## src/rtl/gf2_mv_operand_loader.sv

```systemverilog
// Serial-to-parallel operand loader for the GF(2) matrix-vector multiplier.
// Assembles an NxN bit matrix plus an N-bit vector and holds them until accepted.
module gf2_mv_operand_loader #(
  parameter int N = 3
) (
  input  logic           clk,
  input  logic           rst_n,
  input  logic           in_valid,
  output logic           in_ready,
  input  logic           in_bit,
  input  logic           in_keep,
  output logic           out_valid,
  input  logic           out_ready,
  output logic [N*N-1:0] a_flat,
  output logic [N-1:0]   v,
  output logic           mat_ok
);
  localparam int CW = $clog2(N*N+1);

  typedef enum logic [1:0] {IDLE, MAT, VEC, OUT} state_t;

  state_t          state_q;
  logic [CW-1:0]   cnt_q;
  logic [N*N-1:0]  a_q;
  logic [N-1:0]    v_q;
  logic            mat_ok_q;

  assign in_ready  = (state_q != OUT);
  assign out_valid = (state_q == OUT);
  assign a_flat    = a_q;
  assign v         = v_q;
  assign mat_ok    = mat_ok_q;

  always_ff @(posedge clk or negedge rst_n) begin
    if (!rst_n) begin
      state_q  <= IDLE;
      cnt_q    <= '0;
      a_q      <= '0;
      v_q      <= '0;
      mat_ok_q <= 1'b0;
    end else begin
      case (state_q)
        IDLE: if (in_valid) begin
          cnt_q <= CW'(1);
          // A keep request is only honoured once a full matrix is stored.
          if (in_keep && mat_ok_q) begin
            v_q[0]  <= in_bit;
            state_q <= VEC;
          end else begin
            a_q[0]   <= in_bit;
            mat_ok_q <= 1'b0;
            state_q  <= MAT;
          end
        end
        MAT: if (in_valid) begin
          for (int k = 0; k < N*N; k++)
            if (cnt_q == CW'(k)) a_q[k] <= in_bit;
          if (cnt_q == CW'(N*N-1)) begin
            mat_ok_q <= 1'b1;
            cnt_q    <= '0;
            state_q  <= VEC;
          end else begin
            cnt_q <= cnt_q + CW'(1);
          end
        end
        VEC: if (in_valid) begin
          for (int i = 0; i < N; i++)
            if (cnt_q == CW'(i)) v_q[i] <= in_bit;
          if (cnt_q == CW'(N-1)) begin
            cnt_q   <= '0;
            state_q <= OUT;
          end else begin
            cnt_q <= cnt_q + CW'(1);
          end
        end
        OUT: if (out_ready) state_q <= IDLE;
        default: state_q <= IDLE;
      endcase
    end
  end
endmodule

```

## config.mk

```make
export PLATFORM = asap7
export DESIGN_NAME = gf2_mv_operand_loader
export DESIGN_NICKNAME = d
export VERILOG_FILES = /design/src/rtl/gf2_mv_operand_loader.sv
export SDC_FILE = /design/constraint.sdc
export NUM_CORES = 1
export LEC_CHECK = 0
export ABC_AREA = 1
export BUFFER_PORTS_ARGS = -buffer_cell BUFx2_ASAP7_75t_R
export CORE_ASPECT_RATIO = 1.5
export CORE_MARGIN = 1
export CORE_UTILIZATION = 50
export CORNER = BC
export CTS_BUF_LIST = BUFx8_ASAP7_75t_R
export CTS_CLUSTER_DIAMETER = 15
export CTS_CLUSTER_SIZE = 10
export DETAILED_ROUTE_END_ITERATION = 10
export PLACE_DENSITY = 0.72
export SYNTH_ARGS = -nofsm -noshare
export SYNTH_HDL_FRONTEND = slang
export SYNTH_SLANG_ARGS = --single-unit
```

## constraint.sdc

```tcl
# times in ps, capacitances in fF
create_clock -name clk -period 190 [get_ports clk]
set_input_delay 0 -clock clk [delete_from_list [all_inputs] [get_ports clk]]
set_output_delay 0 -clock clk [all_outputs]
set_load 2 [all_outputs]
```

# After elaboration in Yosys (flattened, before gate mapping)
# Index checks and enable logic that the tools add are counted.
[word_totals]
in_bits = 6
ramBits = 0
out_inout_bits = 15
mem_count = 0
mem_bits_ro = 0
latchBits = 0
reg_bits = 19
[classes]
multipliers = 0
order_cmp = 0
n_eq_ne = 22
muxes = 28
reduce_logical = 21
add_sub_neg = 1
div_mod_pow = 0
shifts = 0
bitwise_logic = 0
[ops]
columns = ["cell", "count"]
rows = [
  ["AND reduction 3 bit", 10],
  ["two-way mux 4 bit", 5],
  ["!= test 2 bit, second input constant", 10],
  ["equality test 4 x 3 -> 1 bit, second input constant", 4],
  ["AND reduction 5 bit", 3],
  ["two-way mux 2 bit", 7],
  ["one-hot mux 4 bit (3 select lines)", 1],
  ["two-way mux 1 bit", 11],
  ["equality test 4 x 2 -> 1 bit, second input constant", 2],
  ["one-hot mux 2 bit (4 select lines)", 1],
  ["one-hot mux 1 bit (2 select lines)", 3],
  ["AND reduction 6 bit", 1],
  ["adder 4 x 1 -> 4 bit, second input constant", 1],
  ["equality test 2 bit, second input constant", 2],
  ["equality test 4 x 1 -> 1 bit, second input constant", 1],
  ["equality test 4 bit, second input constant", 1],
  ["logical NOT 4 bit", 1],
  ["AND reduction 4 bit", 1],
  ["nonzero test 2 bit", 2],
  ["nonzero test 3 bit", 1],
  ["equality test 2 x 1 -> 1 bit, second input constant", 1],
  ["logical NOT 2 bit", 1],
  ["!= test 2 x 1 -> 1 bit, second input constant", 1],
  ["logical AND 1 bit", 1],
]

# Logic depth before layout (Yosys ltp)
# Gate-level depths: netlist of the first run.
[logic_depth]
depth_word = 4
ltp_mapped = 7
depth_no_buf = 6

# Worst setup path after synthesis of the first run
# OpenSTA, ideal clock, no wires.
[synth_path]
path_kind = "register -> register"
startpoint = "register state_q[1]"
endpoint = "register state_q[1]"
stages_incl_launch_ff = 6
setup_ps = 15.0
required_ps = 175.0
path_slack_ps = 23.3
path_buffers = 0
arrival_time_ps = 151.7
path_cell_list = "DFFASRHQNx1 -> NOR2x2 -> NOR2x2 -> AOI21x1 -> NOR3x1 -> NOR2x2"
[synth_via]
elab_chain_len = 3
word_cells_on_any_way = 12
[synth_lines]
columns = ["element", "line", "source"]
rows = [
  ["start, declared", "22", "state_t state_q;"],
  ["start signal, assigned", "36", "state_q <= IDLE;"],
  ["start signal, assigned", "48", "state_q <= VEC;"],
  ["start signal, assigned", "52", "state_q <= MAT;"],
  ["equality test 2 bit (*)", "--", ""],
  ["net out_valid", "12", "output logic out_valid,"],
  ["!= test 2 x 1 -> 1 bit (no line)", "--", ""],
  ["AND reduction 6 bit (no line)", "--", ""],
]
# The timed path passes the listed nets; every way through them passes the cells marked *.
# A chain may end at the register's enable or synchronous reset.

# Final worst setup path of the first run
[layout_path]
startpoint = "register state_q[1]"
endpoint = "register state_q[1]"
[layout_via]
elab_chain_len = 3
word_cells_on_any_way = 12
[layout_lines]
columns = ["element", "line", "source"]
rows = [
  ["equality test 2 bit, or another cell as far along", "42", "case (state_q)"],
  ["!= test 2 bit (no line) / != test 2 x 1 -> 1 bit (equally long branches)", "--", ""],
  ["AND reduction 6 bit (no line)", "--", ""],
]
# Parallel ways exist; a longest one is shown, timed or not.

==> results.py, run 1 <==
metrics = {
    "status": {
        "status": "complete, no violations",
    },
    "placed_design": {
        "dp_hpwl_um": 273,
        "placed_area_um2": 22.9,
        "dp.cells": 244,
        "place_congestion": 0.510,
        "portBuffers": 20,
    },
    "job": {
        "maxCapViolCount": 0,
    },
    "setup_path": {
        "crit_top_cell": "NOR2x2",
        "end_kind": "flop",
        "arrival_ps": 201,
        "cp_max_fo": 5,
        "required_ps": 211,
        "cp-start-kind": "flop",
        "critPathKind": "flop to flop",
        "slowest_stage": "DFFASRHQNx1",
        "critical-path-max-stage-delay_ps": 65,
        "cp_cell_sequence": "INVx3, NOR2x2, OAI21x1, NAND2x1, NOR3x1, NOR2x2",
    },
    "global_route": {
        "grt_pass1_wl_um": 560,
        "grt_pass1_vias": 1283,
        "grt_overflow": 0,
        "grt_max_degree": 20,
        "grt.total_usage_pct": 6.59,
    },
    "detailed_routing": {
        "drtIter0Drc": 8,
        "routed_wl_um": 333,
        "route.m3.wl_um": 184,
        "wirelength_m2_um": 112,
        "drc": 0,
        "detail-route-antenna-nets": 0,
        "wire_per_inst_um": 1.31,
        "dr_wl_m4_um": 23,
        "num_vias": 1353,
        "viasPerCell": 5.31,
        "drt-pass1-iter-count": 2,
    },
    "floorplan": {
        "io_pins": 21,
        "die_h_um": 9.62,
        "die_w_um": 7.08,
        "floorplan.die_area_um2": 68.1,
        "core_area_um2": 36.6,
        "row_count": 27,
        "initial_utilization_pct": 52.9,
    },
    "sta": {
        "rsz0062_at_grt": "no",
        "drv_slew": 0,
        "period_share_pct": 94.4,
        "period_needed_ps": 179,
        "tightest_slew_ps": 68.2,
        "relSlewSlack_pct": 78.7,
        "hold_viol_final": 0,
        "totalNegativeSetupSlack_ps": 0,
        "final-setup-viol-count": 0,
        "finClkSkew_ps": 1.22,
        "fmax_mhz": 5570,
    },
    "logic_synthesis": {
        "synthSimpleGateAreaFrac_pct": 36.0,
        "synth.distinct_cells": 23,
        "syn_area_um2": 19.4,
        "synth-warning-count": 1,
        "synth_comb_area_leader": "simple AND/OR/NAND/NOR gates",
        "async_flop_share_pct": 100,
        "post_synth_xor_area_fraction_pct": 0,
        "synth_seq_cells": 19,
        "synth_compound_area_share_pct": 18.1,
        "synth_flop_cell": "DFFASRHQNx1",
        "synthAdderAreaFrac_pct": 0,
        "avgSynthCellArea_um2": 0.125,
        "syn_inst": 155,
        "seq_area_frac_synth_pct": 37.2,
    },
    "power_and_ir_drop": {
        "pwr-share-seq_pct": 29.9,
        "leakage_nw": 11.2,
        "pwr-share-clk_pct": 12.3,
        "power.total_mw": 0.996,
        "p_sw_share_pct": 48.5,
        "p_int_mw": 0.513,
        "p_comb_share_pct": 57.8,
        "power_per_cell_area_nw_per_um2": 41600,
        "power_switching_mw": 0.483,
        "ir_drop_uv": 11800,
    },
    "clocking": {
        "cts_setup_buffers": 0,
        "cts_resized": 0,
        "cts_tree": "built",
        "clockBufferDepth": 2,
        "clock-root-buffer": "BUFx8",
        "htreeDepth": 1,
        "worstSkewPairLatency_ps": 34,
        "clkTransAtPathRegs_ps": 11,
        "cts_sinks": 19,
        "cts_buffers": 3,
    },
    "final_layout": {
        "fin_nets": 208,
        "fillers": 219,
        "num_antenna_cells": 0,
        "drive_gt1_share_pct": 23.9,
        "instances_no_fill": 255,
        "area_growth_pct": 23.6,
        "final_area_um2": 23.9,
    },
    "worst_hold_path": {
        "hold_path.class": "input port to flop",
    },
}
## cells in the mapped netlist (3+ instances only)
library cell / instances / share of area [%]
AND2x2: 5 / 2.3
AO21x1: 14 / 6.3
AOI21x1: 12 / 7.2
BUFx3: 3 / 1.4
DFFASRHQNx1: 19 / 37
INVx1: 20 / 4.5
NAND2x1: 24 / 11
NOR2x1: 32 / 14
NOR2x2: 4 / 3.0
OAI21x1: 4 / 2.4
## worst paths after layout
| path | cells after the start | startpoint | to | slack, ps |
|---|---|---|---|---|
| max reg2reg | 6 | state_q[1] | state_q[1] | 11 |
| min reg2reg | 3 | v[0] | v[0] | 47 |
| max in group asynchronous | 4 | rst_n | state_q[1] | 167 |
| min | 4 | in_valid | cnt_q[3] | 4 |
| max | 6 | state_q[1] | state_q[1] | 11 |
| min in group asynchronous | 4 | rst_n | a_flat[2] | 8 |
## critical path: cells and delay by family (launching register included)
kind            cells  cell delay, ps
simple gates        4              66
flops               1              65
buf+inv             1              17
compound gates      1              17
## what timing repair did
| item | CTS | global route |
|---|---|---|
| hold buffers | 7 | 0 |
| endpoints found under the hold margin | 25 | 0 |
| endpoints found under the setup margin | 0 | 0 |
## through the flow
stage | util, % | setup slack [ps] | hold WS [ps]
3_3_place_gp | 62.4 | 18.7 | 9.15
6_report | 65.4 | 10.6 | 4.24
5_1_grt | 65.4 | 5.05 | 4.70
2_1_floorplan | - | 23.3 | -16.9
3_5_place_dp | 62.4 | 13.1 | 9.07
4_1_cts | 65.4 | 11.5 | 3.94
## area by class of cell
cell class              instances  area [um^2]  area share, %
repair buffers                 28         2.06           8.59
clock buffers                   3        0.525           2.19
well taps                      54         1.57           6.58
inverters                      25         1.22           5.12
multi-input cells             106         10.5           43.8
clock inverters                 1       0.0437          0.183
flip-flops and latches         19         7.20           30.1
tie cells                      19        0.831           3.47
## layout by cell type (no fill, tap or decap), types with 2 or more instances in the layout
cell         netlist  routed
INVx3              2       2
BUFx8              0       3
NOR3x1             2       2
NOR2x2             4       4
BUFx2              0      27
AND2x2             5       5
NAND2x1           24      24
INVx2              2       2
AO21x1            14      14
OAI21x1            4       4
AOI21x1           12      12
TIEHIx1            1      19
AND3x1             2       2
DFFASRHQNx1       19      19
NAND2x2            2       2
INVx1             20      21
NOR2x1            32      32
## cells by family (layout without fill, tap and decap cells)
kind of cell    count (synthesis)  count (layout)
compound gates                 33              33
flops                          19              19
buf+inv                        29              57
simple gates                   73              73
other cells                     1              19
## flip-flops by register name, indices dropped and copies added (netlist names)
signal / cells
v: 3
cnt_q: 4
state_q: 2
mat_ok: 1
a_flat: 9
## routing by layer
metal / share of wire, % / global-route usage, % / vias up
M7: 0 / 0 / -
M6: 0 / 0 / 0
M5: 3.6 / 2.76 / 0
M4: 6.9 / 2.09 / 14
M3: 55 / 14.8 / 48
M2: 34 / 12.1 / 742
M1: - / - / 549
## power by group through the flow
| stage | sequential, mW | combinational (mW) | clock (mW) |
|---|---|---|---|
| after global routing | 0.303 | 0.602 | 0.129 |
| final | 0.298 | 0.576 | 0.123 |
| after floorplan | 0.263 | 0.525 | 0 |
| after global placement | 0.300 | 0.567 | 0 |
| after detailed placement | 0.301 | 0.573 | 0 |
| after CTS | 0.298 | 0.578 | 0.124 |
Power figures use the tool's default switching activity.
==> run 2, diff against run 1 <==
--- a/config.mk
+++ b/config.mk
@@ -8,7 +8,7 @@
 export ABC_AREA = 1
 export BUFFER_PORTS_ARGS = -buffer_cell BUFx2_ASAP7_75t_R
 export CORE_ASPECT_RATIO = 1.5
-export CORE_MARGIN = 1
+export CORE_MARGIN = 1.2
 export CORE_UTILIZATION = 50
 export CORNER = BC
 export CTS_BUF_LIST = BUFx8_ASAP7_75t_R
==> constraint.sdc (replaced) <==
# times in ps, capacitances in fF
create_clock -name clk -period 210 [get_ports clk]
set_input_delay 0 -clock clk [delete_from_list [all_inputs] [get_ports clk]]
set_output_delay 0 -clock clk [all_outputs]
set_load 2 [all_outputs]
==> results.py, run 2 (synthesis results as in run 1) <==
metrics = {
    "clocking": {
        "clkTransAtPathRegs_ps": 11,
        "clock-root-buffer": "BUFx8",
        "cts_sinks": 19,
        "htreeDepth": 1,
        "cts_resized": 0,
        "worstSkewPairLatency_ps": 34,
        "cts_buffers": 3,
        "clockBufferDepth": 2,
        "cts_setup_buffers": 0,
        "cts_tree": "built",
    },
    "global_route": {
        "grt_overflow": 0,
        "grt_pass1_vias": 1398,
        "grt.total_usage_pct": 6.07,
        "grt_pass1_wl_um": 603,
        "grt_max_degree": 20,
    },
    "detailed_routing": {
        "routed_wl_um": 347,
        "wirelength_m2_um": 118,
        "route.m3.wl_um": 197,
        "routed.top_layer": "M5",
        "detail-route-antenna-nets": 0,
        "wire_per_inst_um": 1.37,
        "drtIter0Drc": 20,
        "num_vias": 1355,
        "viasPerCell": 5.33,
        "drt-pass1-iter-count": 3,
        "drc": 0,
        "dr_wl_m4_um": 20,
    },
    "setup_path": {
        "r2r_start": "state_q[0]",
        "endpoint": "cnt_q[3]",
        "r2r-end": "cnt_q[3]",
        "critPathKind": "flop to flop",
        "crit_top_cell": "NOR2x2",
        "cp_cell_sequence": "NOR2x2, NOR2x2, INVx4, NOR2x1, NAND2x1, AOI22x1",
        "critPathLaunch": "state_q[0]",
        "cp_max_fo": 7,
        "reg2reg_slack_ps": 29,
        "end_kind": "flop",
        "r2r_cells": 6,
        "arrival_ps": 201,
        "critical-path-max-stage-delay_ps": 69,
        "cp-start-kind": "flop",
        "slowest_stage": "DFFASRHQNx1",
        "required_ps": 230,
    },
    "sta": {
        "final-setup-viol-count": 0,
        "setup_ws_ps": 28.9,
        "period_needed_ps": 181,
        "relSlewSlack_pct": 77.8,
        "period_share_pct": 86.2,
        "hold_viol_final": 0,
        "fmax_mhz": 5520,
        "finClkSkew_ps": 1.40,
        "tightest_slew_ps": 71.0,
        "drv_slew": 0,
        "totalNegativeSetupSlack_ps": 0,
        "rsz0062_at_grt": "no",
    },
    "final_layout": {
        "area_growth_pct": 23.2,
        "fin_nets": 207,
        "drive_gt1_share_pct": 23.5,
        "instances_no_fill": 254,
        "num_antenna_cells": 0,
        "regArea_um2": 7.20,
        "layout_commonest_cell": "NOR2x1",
        "largest_reg_flops": 9,
        "multi_input_area_um2": 10.5,
        "layout_common_cells": "NOR2x1, BUFx2, NAND2x1",
        "fillers": 217,
    },
    "worst_hold_path": {
        "min_delay_path_depth": 4,
        "hold_path.class": "input port to flop",
    },
    "job": {
        "maxCapViolCount": 0,
    },
    "power_and_ir_drop": {
        "power_per_cell_area_nw_per_um2": 37600,
        "power.total_mw": 0.898,
        "leakage_nw": 11.1,
        "ir_drop_uv": 11200,
    },
    "placed_design": {
        "dp.cells": 243,
        "portBuffers": 20,
        "dp_hpwl_um": 294,
        "place_ws_ps": 31.6,
        "place_congestion": 0.518,
    },
    "floorplan": {
        "initial_utilization_pct": 52.9,
        "row_count": 27,
        "io_pins": 21,
        "floorplan.die_area_um2": 74.9,
        "core_area_um2": 36.6,
        "die_h_um": 10.0,
        "die_w_um": 7.48,
    },
    "status": {
        "status": "complete, no violations",
    },
}
## run 2: cell count changes in the layout (fill, tap and decap cells not counted)
cell / before / now
BUFx3: 1 / 0
## run 2: worst min-delay path by stage
stage	to	from
global route	cnt_q[3]	in_valid
finish	cnt_q[3]	in_valid
detailed placement	a_flat[3]	rst_n
global placement	a_flat[2]	rst_n
floorplan	a_flat[0]	rst_n
CTS	cnt_q[3]	in_valid
## run 2: critical path: cells and delay by family (launching register included)
kind                   cells  cell delay [ps]
AO/OA/AOI/OAI              1               12
buffers and inverters      1               11
flip-flops                 1               69
AND/OR/NAND/NOR            4               71
## run 2: layout make-up
type                    count  share of cell area [%]
clock buffers               3                    2.20
well taps                  54                    6.60
inverters                  25                    5.13
clock inverters             1                   0.183
flip-flops and latches     19                    30.2
multi-input cells         106                    43.9
repair buffers             27                    8.25
tie cells                  19                    3.48
## run 2: what timing repair did
item                                   CTS  global route
hold buffers                             7             0
setup endpoints to repair                0             0
endpoints found under the hold margin   25             0
## run 2: power breakdown
| part | internal, mW | switching, mW |
|---|---|---|
| Clock | 0.0659 | 0.0456 |
| Combinational | 0.190 | 0.325 |
| Sequential | 0.204 | 0.0677 |
## run 2: stage by stage
stage          hold slack (ps)  utilization [%]  area [um^2]
3_3_place_gp              9.41             62.2         22.8
4_1_cts                   3.75             65.2         23.9
3_5_place_dp              9.51             62.2         22.8
2_1_floorplan            -16.9                -         20.1
6_report                  5.15             65.2         23.9
5_1_grt                   4.49             65.2         23.9
## run 2: routing by layer
| metal | vias up | track usage, % |
|---|---|---|
| M4 | 13 | 1.29 |
| M3 | 62 | 14.6 |
| M1 | 547 | - |
| M6 | 0 | 0 |
| M7 | - | 0 |
| M5 | 0 | 1.51 |
| M2 | 733 | 11.5 |
==> run 3, diff against run 2 <==
--- a/config.mk
+++ b/config.mk
@@ -7,6 +7,8 @@
 export LEC_CHECK = 0
 export ABC_AREA = 1
 export BUFFER_PORTS_ARGS = -buffer_cell BUFx2_ASAP7_75t_R
+export CELL_PAD_IN_SITES_DETAIL_PLACEMENT = 1
+export CELL_PAD_IN_SITES_GLOBAL_PLACEMENT = 1
 export CORE_ASPECT_RATIO = 1.5
 export CORE_MARGIN = 1.2
 export CORE_UTILIZATION = 50
@@ -15,7 +17,7 @@
 export CTS_CLUSTER_DIAMETER = 15
 export CTS_CLUSTER_SIZE = 10
 export DETAILED_ROUTE_END_ITERATION = 10
-export PLACE_DENSITY = 0.72
+export PLACE_DENSITY_LB_ADDON = 0.1
 export SYNTH_ARGS = -nofsm -noshare
 export SYNTH_HDL_FRONTEND = slang
 export SYNTH_SLANG_ARGS = --single-unit
==> results.py, run 3 (synthesis results as in run 1) <==
metrics = {
    "sta": {
        "totalNegativeSetupSlack_ps": 0,
        "rsz0062_at_grt": "no",
        "final-setup-viol-count": 0,
        "setup_ws_ps": 27.6,
        "drv_slew": 0,
        "tightest_slew_ps": 70.6,
        "period_share_pct": 86.8,
        "fmax_mhz": 5480,
        "finClkSkew_ps": 1.45,
        "hold_viol_final": 0,
        "hold_ws_ps": 5.64,
        "period_needed_ps": 182,
        "relSlewSlack_pct": 77.9,
    },
    "clocking": {
        "htreeDepth": 1,
        "cts_tree": "built",
        "cts_buffers": 3,
        "cts_resized": 0,
        "clock-root-buffer": "BUFx8",
        "cts_sinks": 19,
        "clkTransAtPathRegs_ps": 11,
        "clockBufferDepth": 2,
        "worstSkewPairLatency_ps": 34,
        "cts_setup_buffers": 0,
    },
    "worst_hold_path": {
        "hold_path.class": "input port to flop",
    },
    "setup_path": {
        "path_buf_inv": 1,
        "required_ps": 230,
        "cp_max_fo": 7,
        "arrival_ps": 202,
        "cp-start-kind": "flop",
        "slowest_stage": "DFFASRHQNx1",
        "crit_top_cell": "NOR2x2",
        "critical-path-max-stage-delay_ps": 69,
        "end_kind": "flop",
        "critPathKind": "flop to flop",
        "critPathTopFamily": "simple AND/OR/NAND/NOR gates",
        "cp_cell_sequence": "NOR2x2, NOR2x2, INVx4, NOR2x1, NAND2x1, AOI22x1",
    },
    "placed_design": {
        "place_congestion": 0.506,
        "dp.cells": 243,
        "place_ws_ps": 30.7,
        "dp_hpwl_um": 311,
        "placed_area_um2": 22.8,
        "portBuffers": 20,
    },
    "final_layout": {
        "area_growth_pct": 23.2,
        "drive_gt1_share_pct": 23.5,
        "instances_no_fill": 254,
        "num_antenna_cells": 0,
        "multi_input_area_um2": 10.5,
        "largest_reg_flops": 9,
        "regArea_um2": 7.20,
        "final_area_um2": 23.9,
        "fillers": 312,
        "final_util_pct": 65.2,
        "layout_common_cells": "NOR2x1, BUFx2, NAND2x1",
        "layout_commonest_cell": "NOR2x1",
        "fin_nets": 207,
    },
    "detailed_routing": {
        "routed_wl_um": 384,
        "wire_per_inst_um": 1.51,
        "drt-pass1-iter-count": 2,
        "num_vias": 1351,
        "drtIter0Drc": 11,
        "detail-route-antenna-nets": 0,
        "viasPerCell": 5.32,
        "drc": 0,
    },
    "status": {
        "status": "complete, no violations",
    },
    "power_and_ir_drop": {
        "p_sw_share_pct": 49.0,
        "pwr-share-seq_pct": 30.2,
        "power.total_mw": 0.902,
        "pwr-share-clk_pct": 12.1,
        "p_int_mw": 0.460,
        "power_per_cell_area_nw_per_um2": 37800,
        "ir_drop_uv": 9270,
        "power_switching_mw": 0.442,
        "leakage_nw": 11.1,
        "p_comb_share_pct": 57.7,
    },
    "global_route": {
        "grt_pass1_wl_um": 652,
        "grt_overflow": 0,
        "grt.total_usage_pct": 6.65,
        "grt_max_degree": 20,
        "grt_pass1_vias": 1463,
    },
    "floorplan": {
        "io_pins": 21,
        "die_h_um": 10.0,
        "row_count": 27,
        "die_w_um": 7.48,
        "initial_utilization_pct": 52.9,
        "core_area_um2": 36.6,
        "floorplan.die_area_um2": 74.9,
    },
    "job": {
        "maxCapViolCount": 0,
    },
}
[run 3: cell counts in the layout (fill, tap and decap cells not counted)]
Identical to the previous run, type by type.
[run 3: worst paths after layout]
kind	from	endpoint	slack, ps	cells past startpoint
hold reg to reg	v[0]	v[0]	48	3
setup / recovery	state_q[0]	cnt_q[3]	28	6
max in group asynchronous	rst_n	state_q[1]	187	4
hold / removal	in_valid	cnt_q[3]	6	4
min in group asynchronous	rst_n	a_flat[3]	7	4
setup reg to reg	state_q[0]	cnt_q[3]	28	6
[run 3: final cells by class]
| class | count | area share, % |
|---|---|---|
| Tap cell | 54 | 6.60 |
| Clock buffer | 3 | 2.20 |
| Inverter | 25 | 5.13 |
| Clock inverter | 1 | 0.183 |
| Sequential cell | 19 | 30.2 |
| Timing Repair Buffer | 27 | 8.25 |
| Multi-Input combinational cell | 106 | 43.9 |
| Tie cell | 19 | 3.48 |
[run 3: layer usage]
layer  routed length, um  global-route usage [%]
M2                   132                    12.4
M3                   220                    16.0
M4                    22                    1.45
M5                     8                    1.85
M6                     0                       0
M7                     0                       0
[run 3: timing repair]
item                                    CTS  global route
hold buffers                              7             0
hold endpoints to repair                 25             0
endpoints found under the setup margin    0             0
[run 3: power by group through the flow]
stage / Combinational [mW] / Sequential (mW) / Clock (mW)
2_1_floorplan: 0.475 / 0.238 / 0
3_3_place_gp: 0.507 / 0.273 / 0
3_5_place_dp: 0.517 / 0.275 / 0
4_1_cts: 0.524 / 0.273 / 0.112
5_1_grt: 0.550 / 0.277 / 0.116
6_report: 0.520 / 0.272 / 0.110
[run 3: worst min-delay path, delay by kind of cell]
| kind | cells | cell delay [ps] |
|---|---|---|
| simple gates | 1 | 17 |
| buf+inv | 2 | 25 |
| compound gates | 1 | 8 |
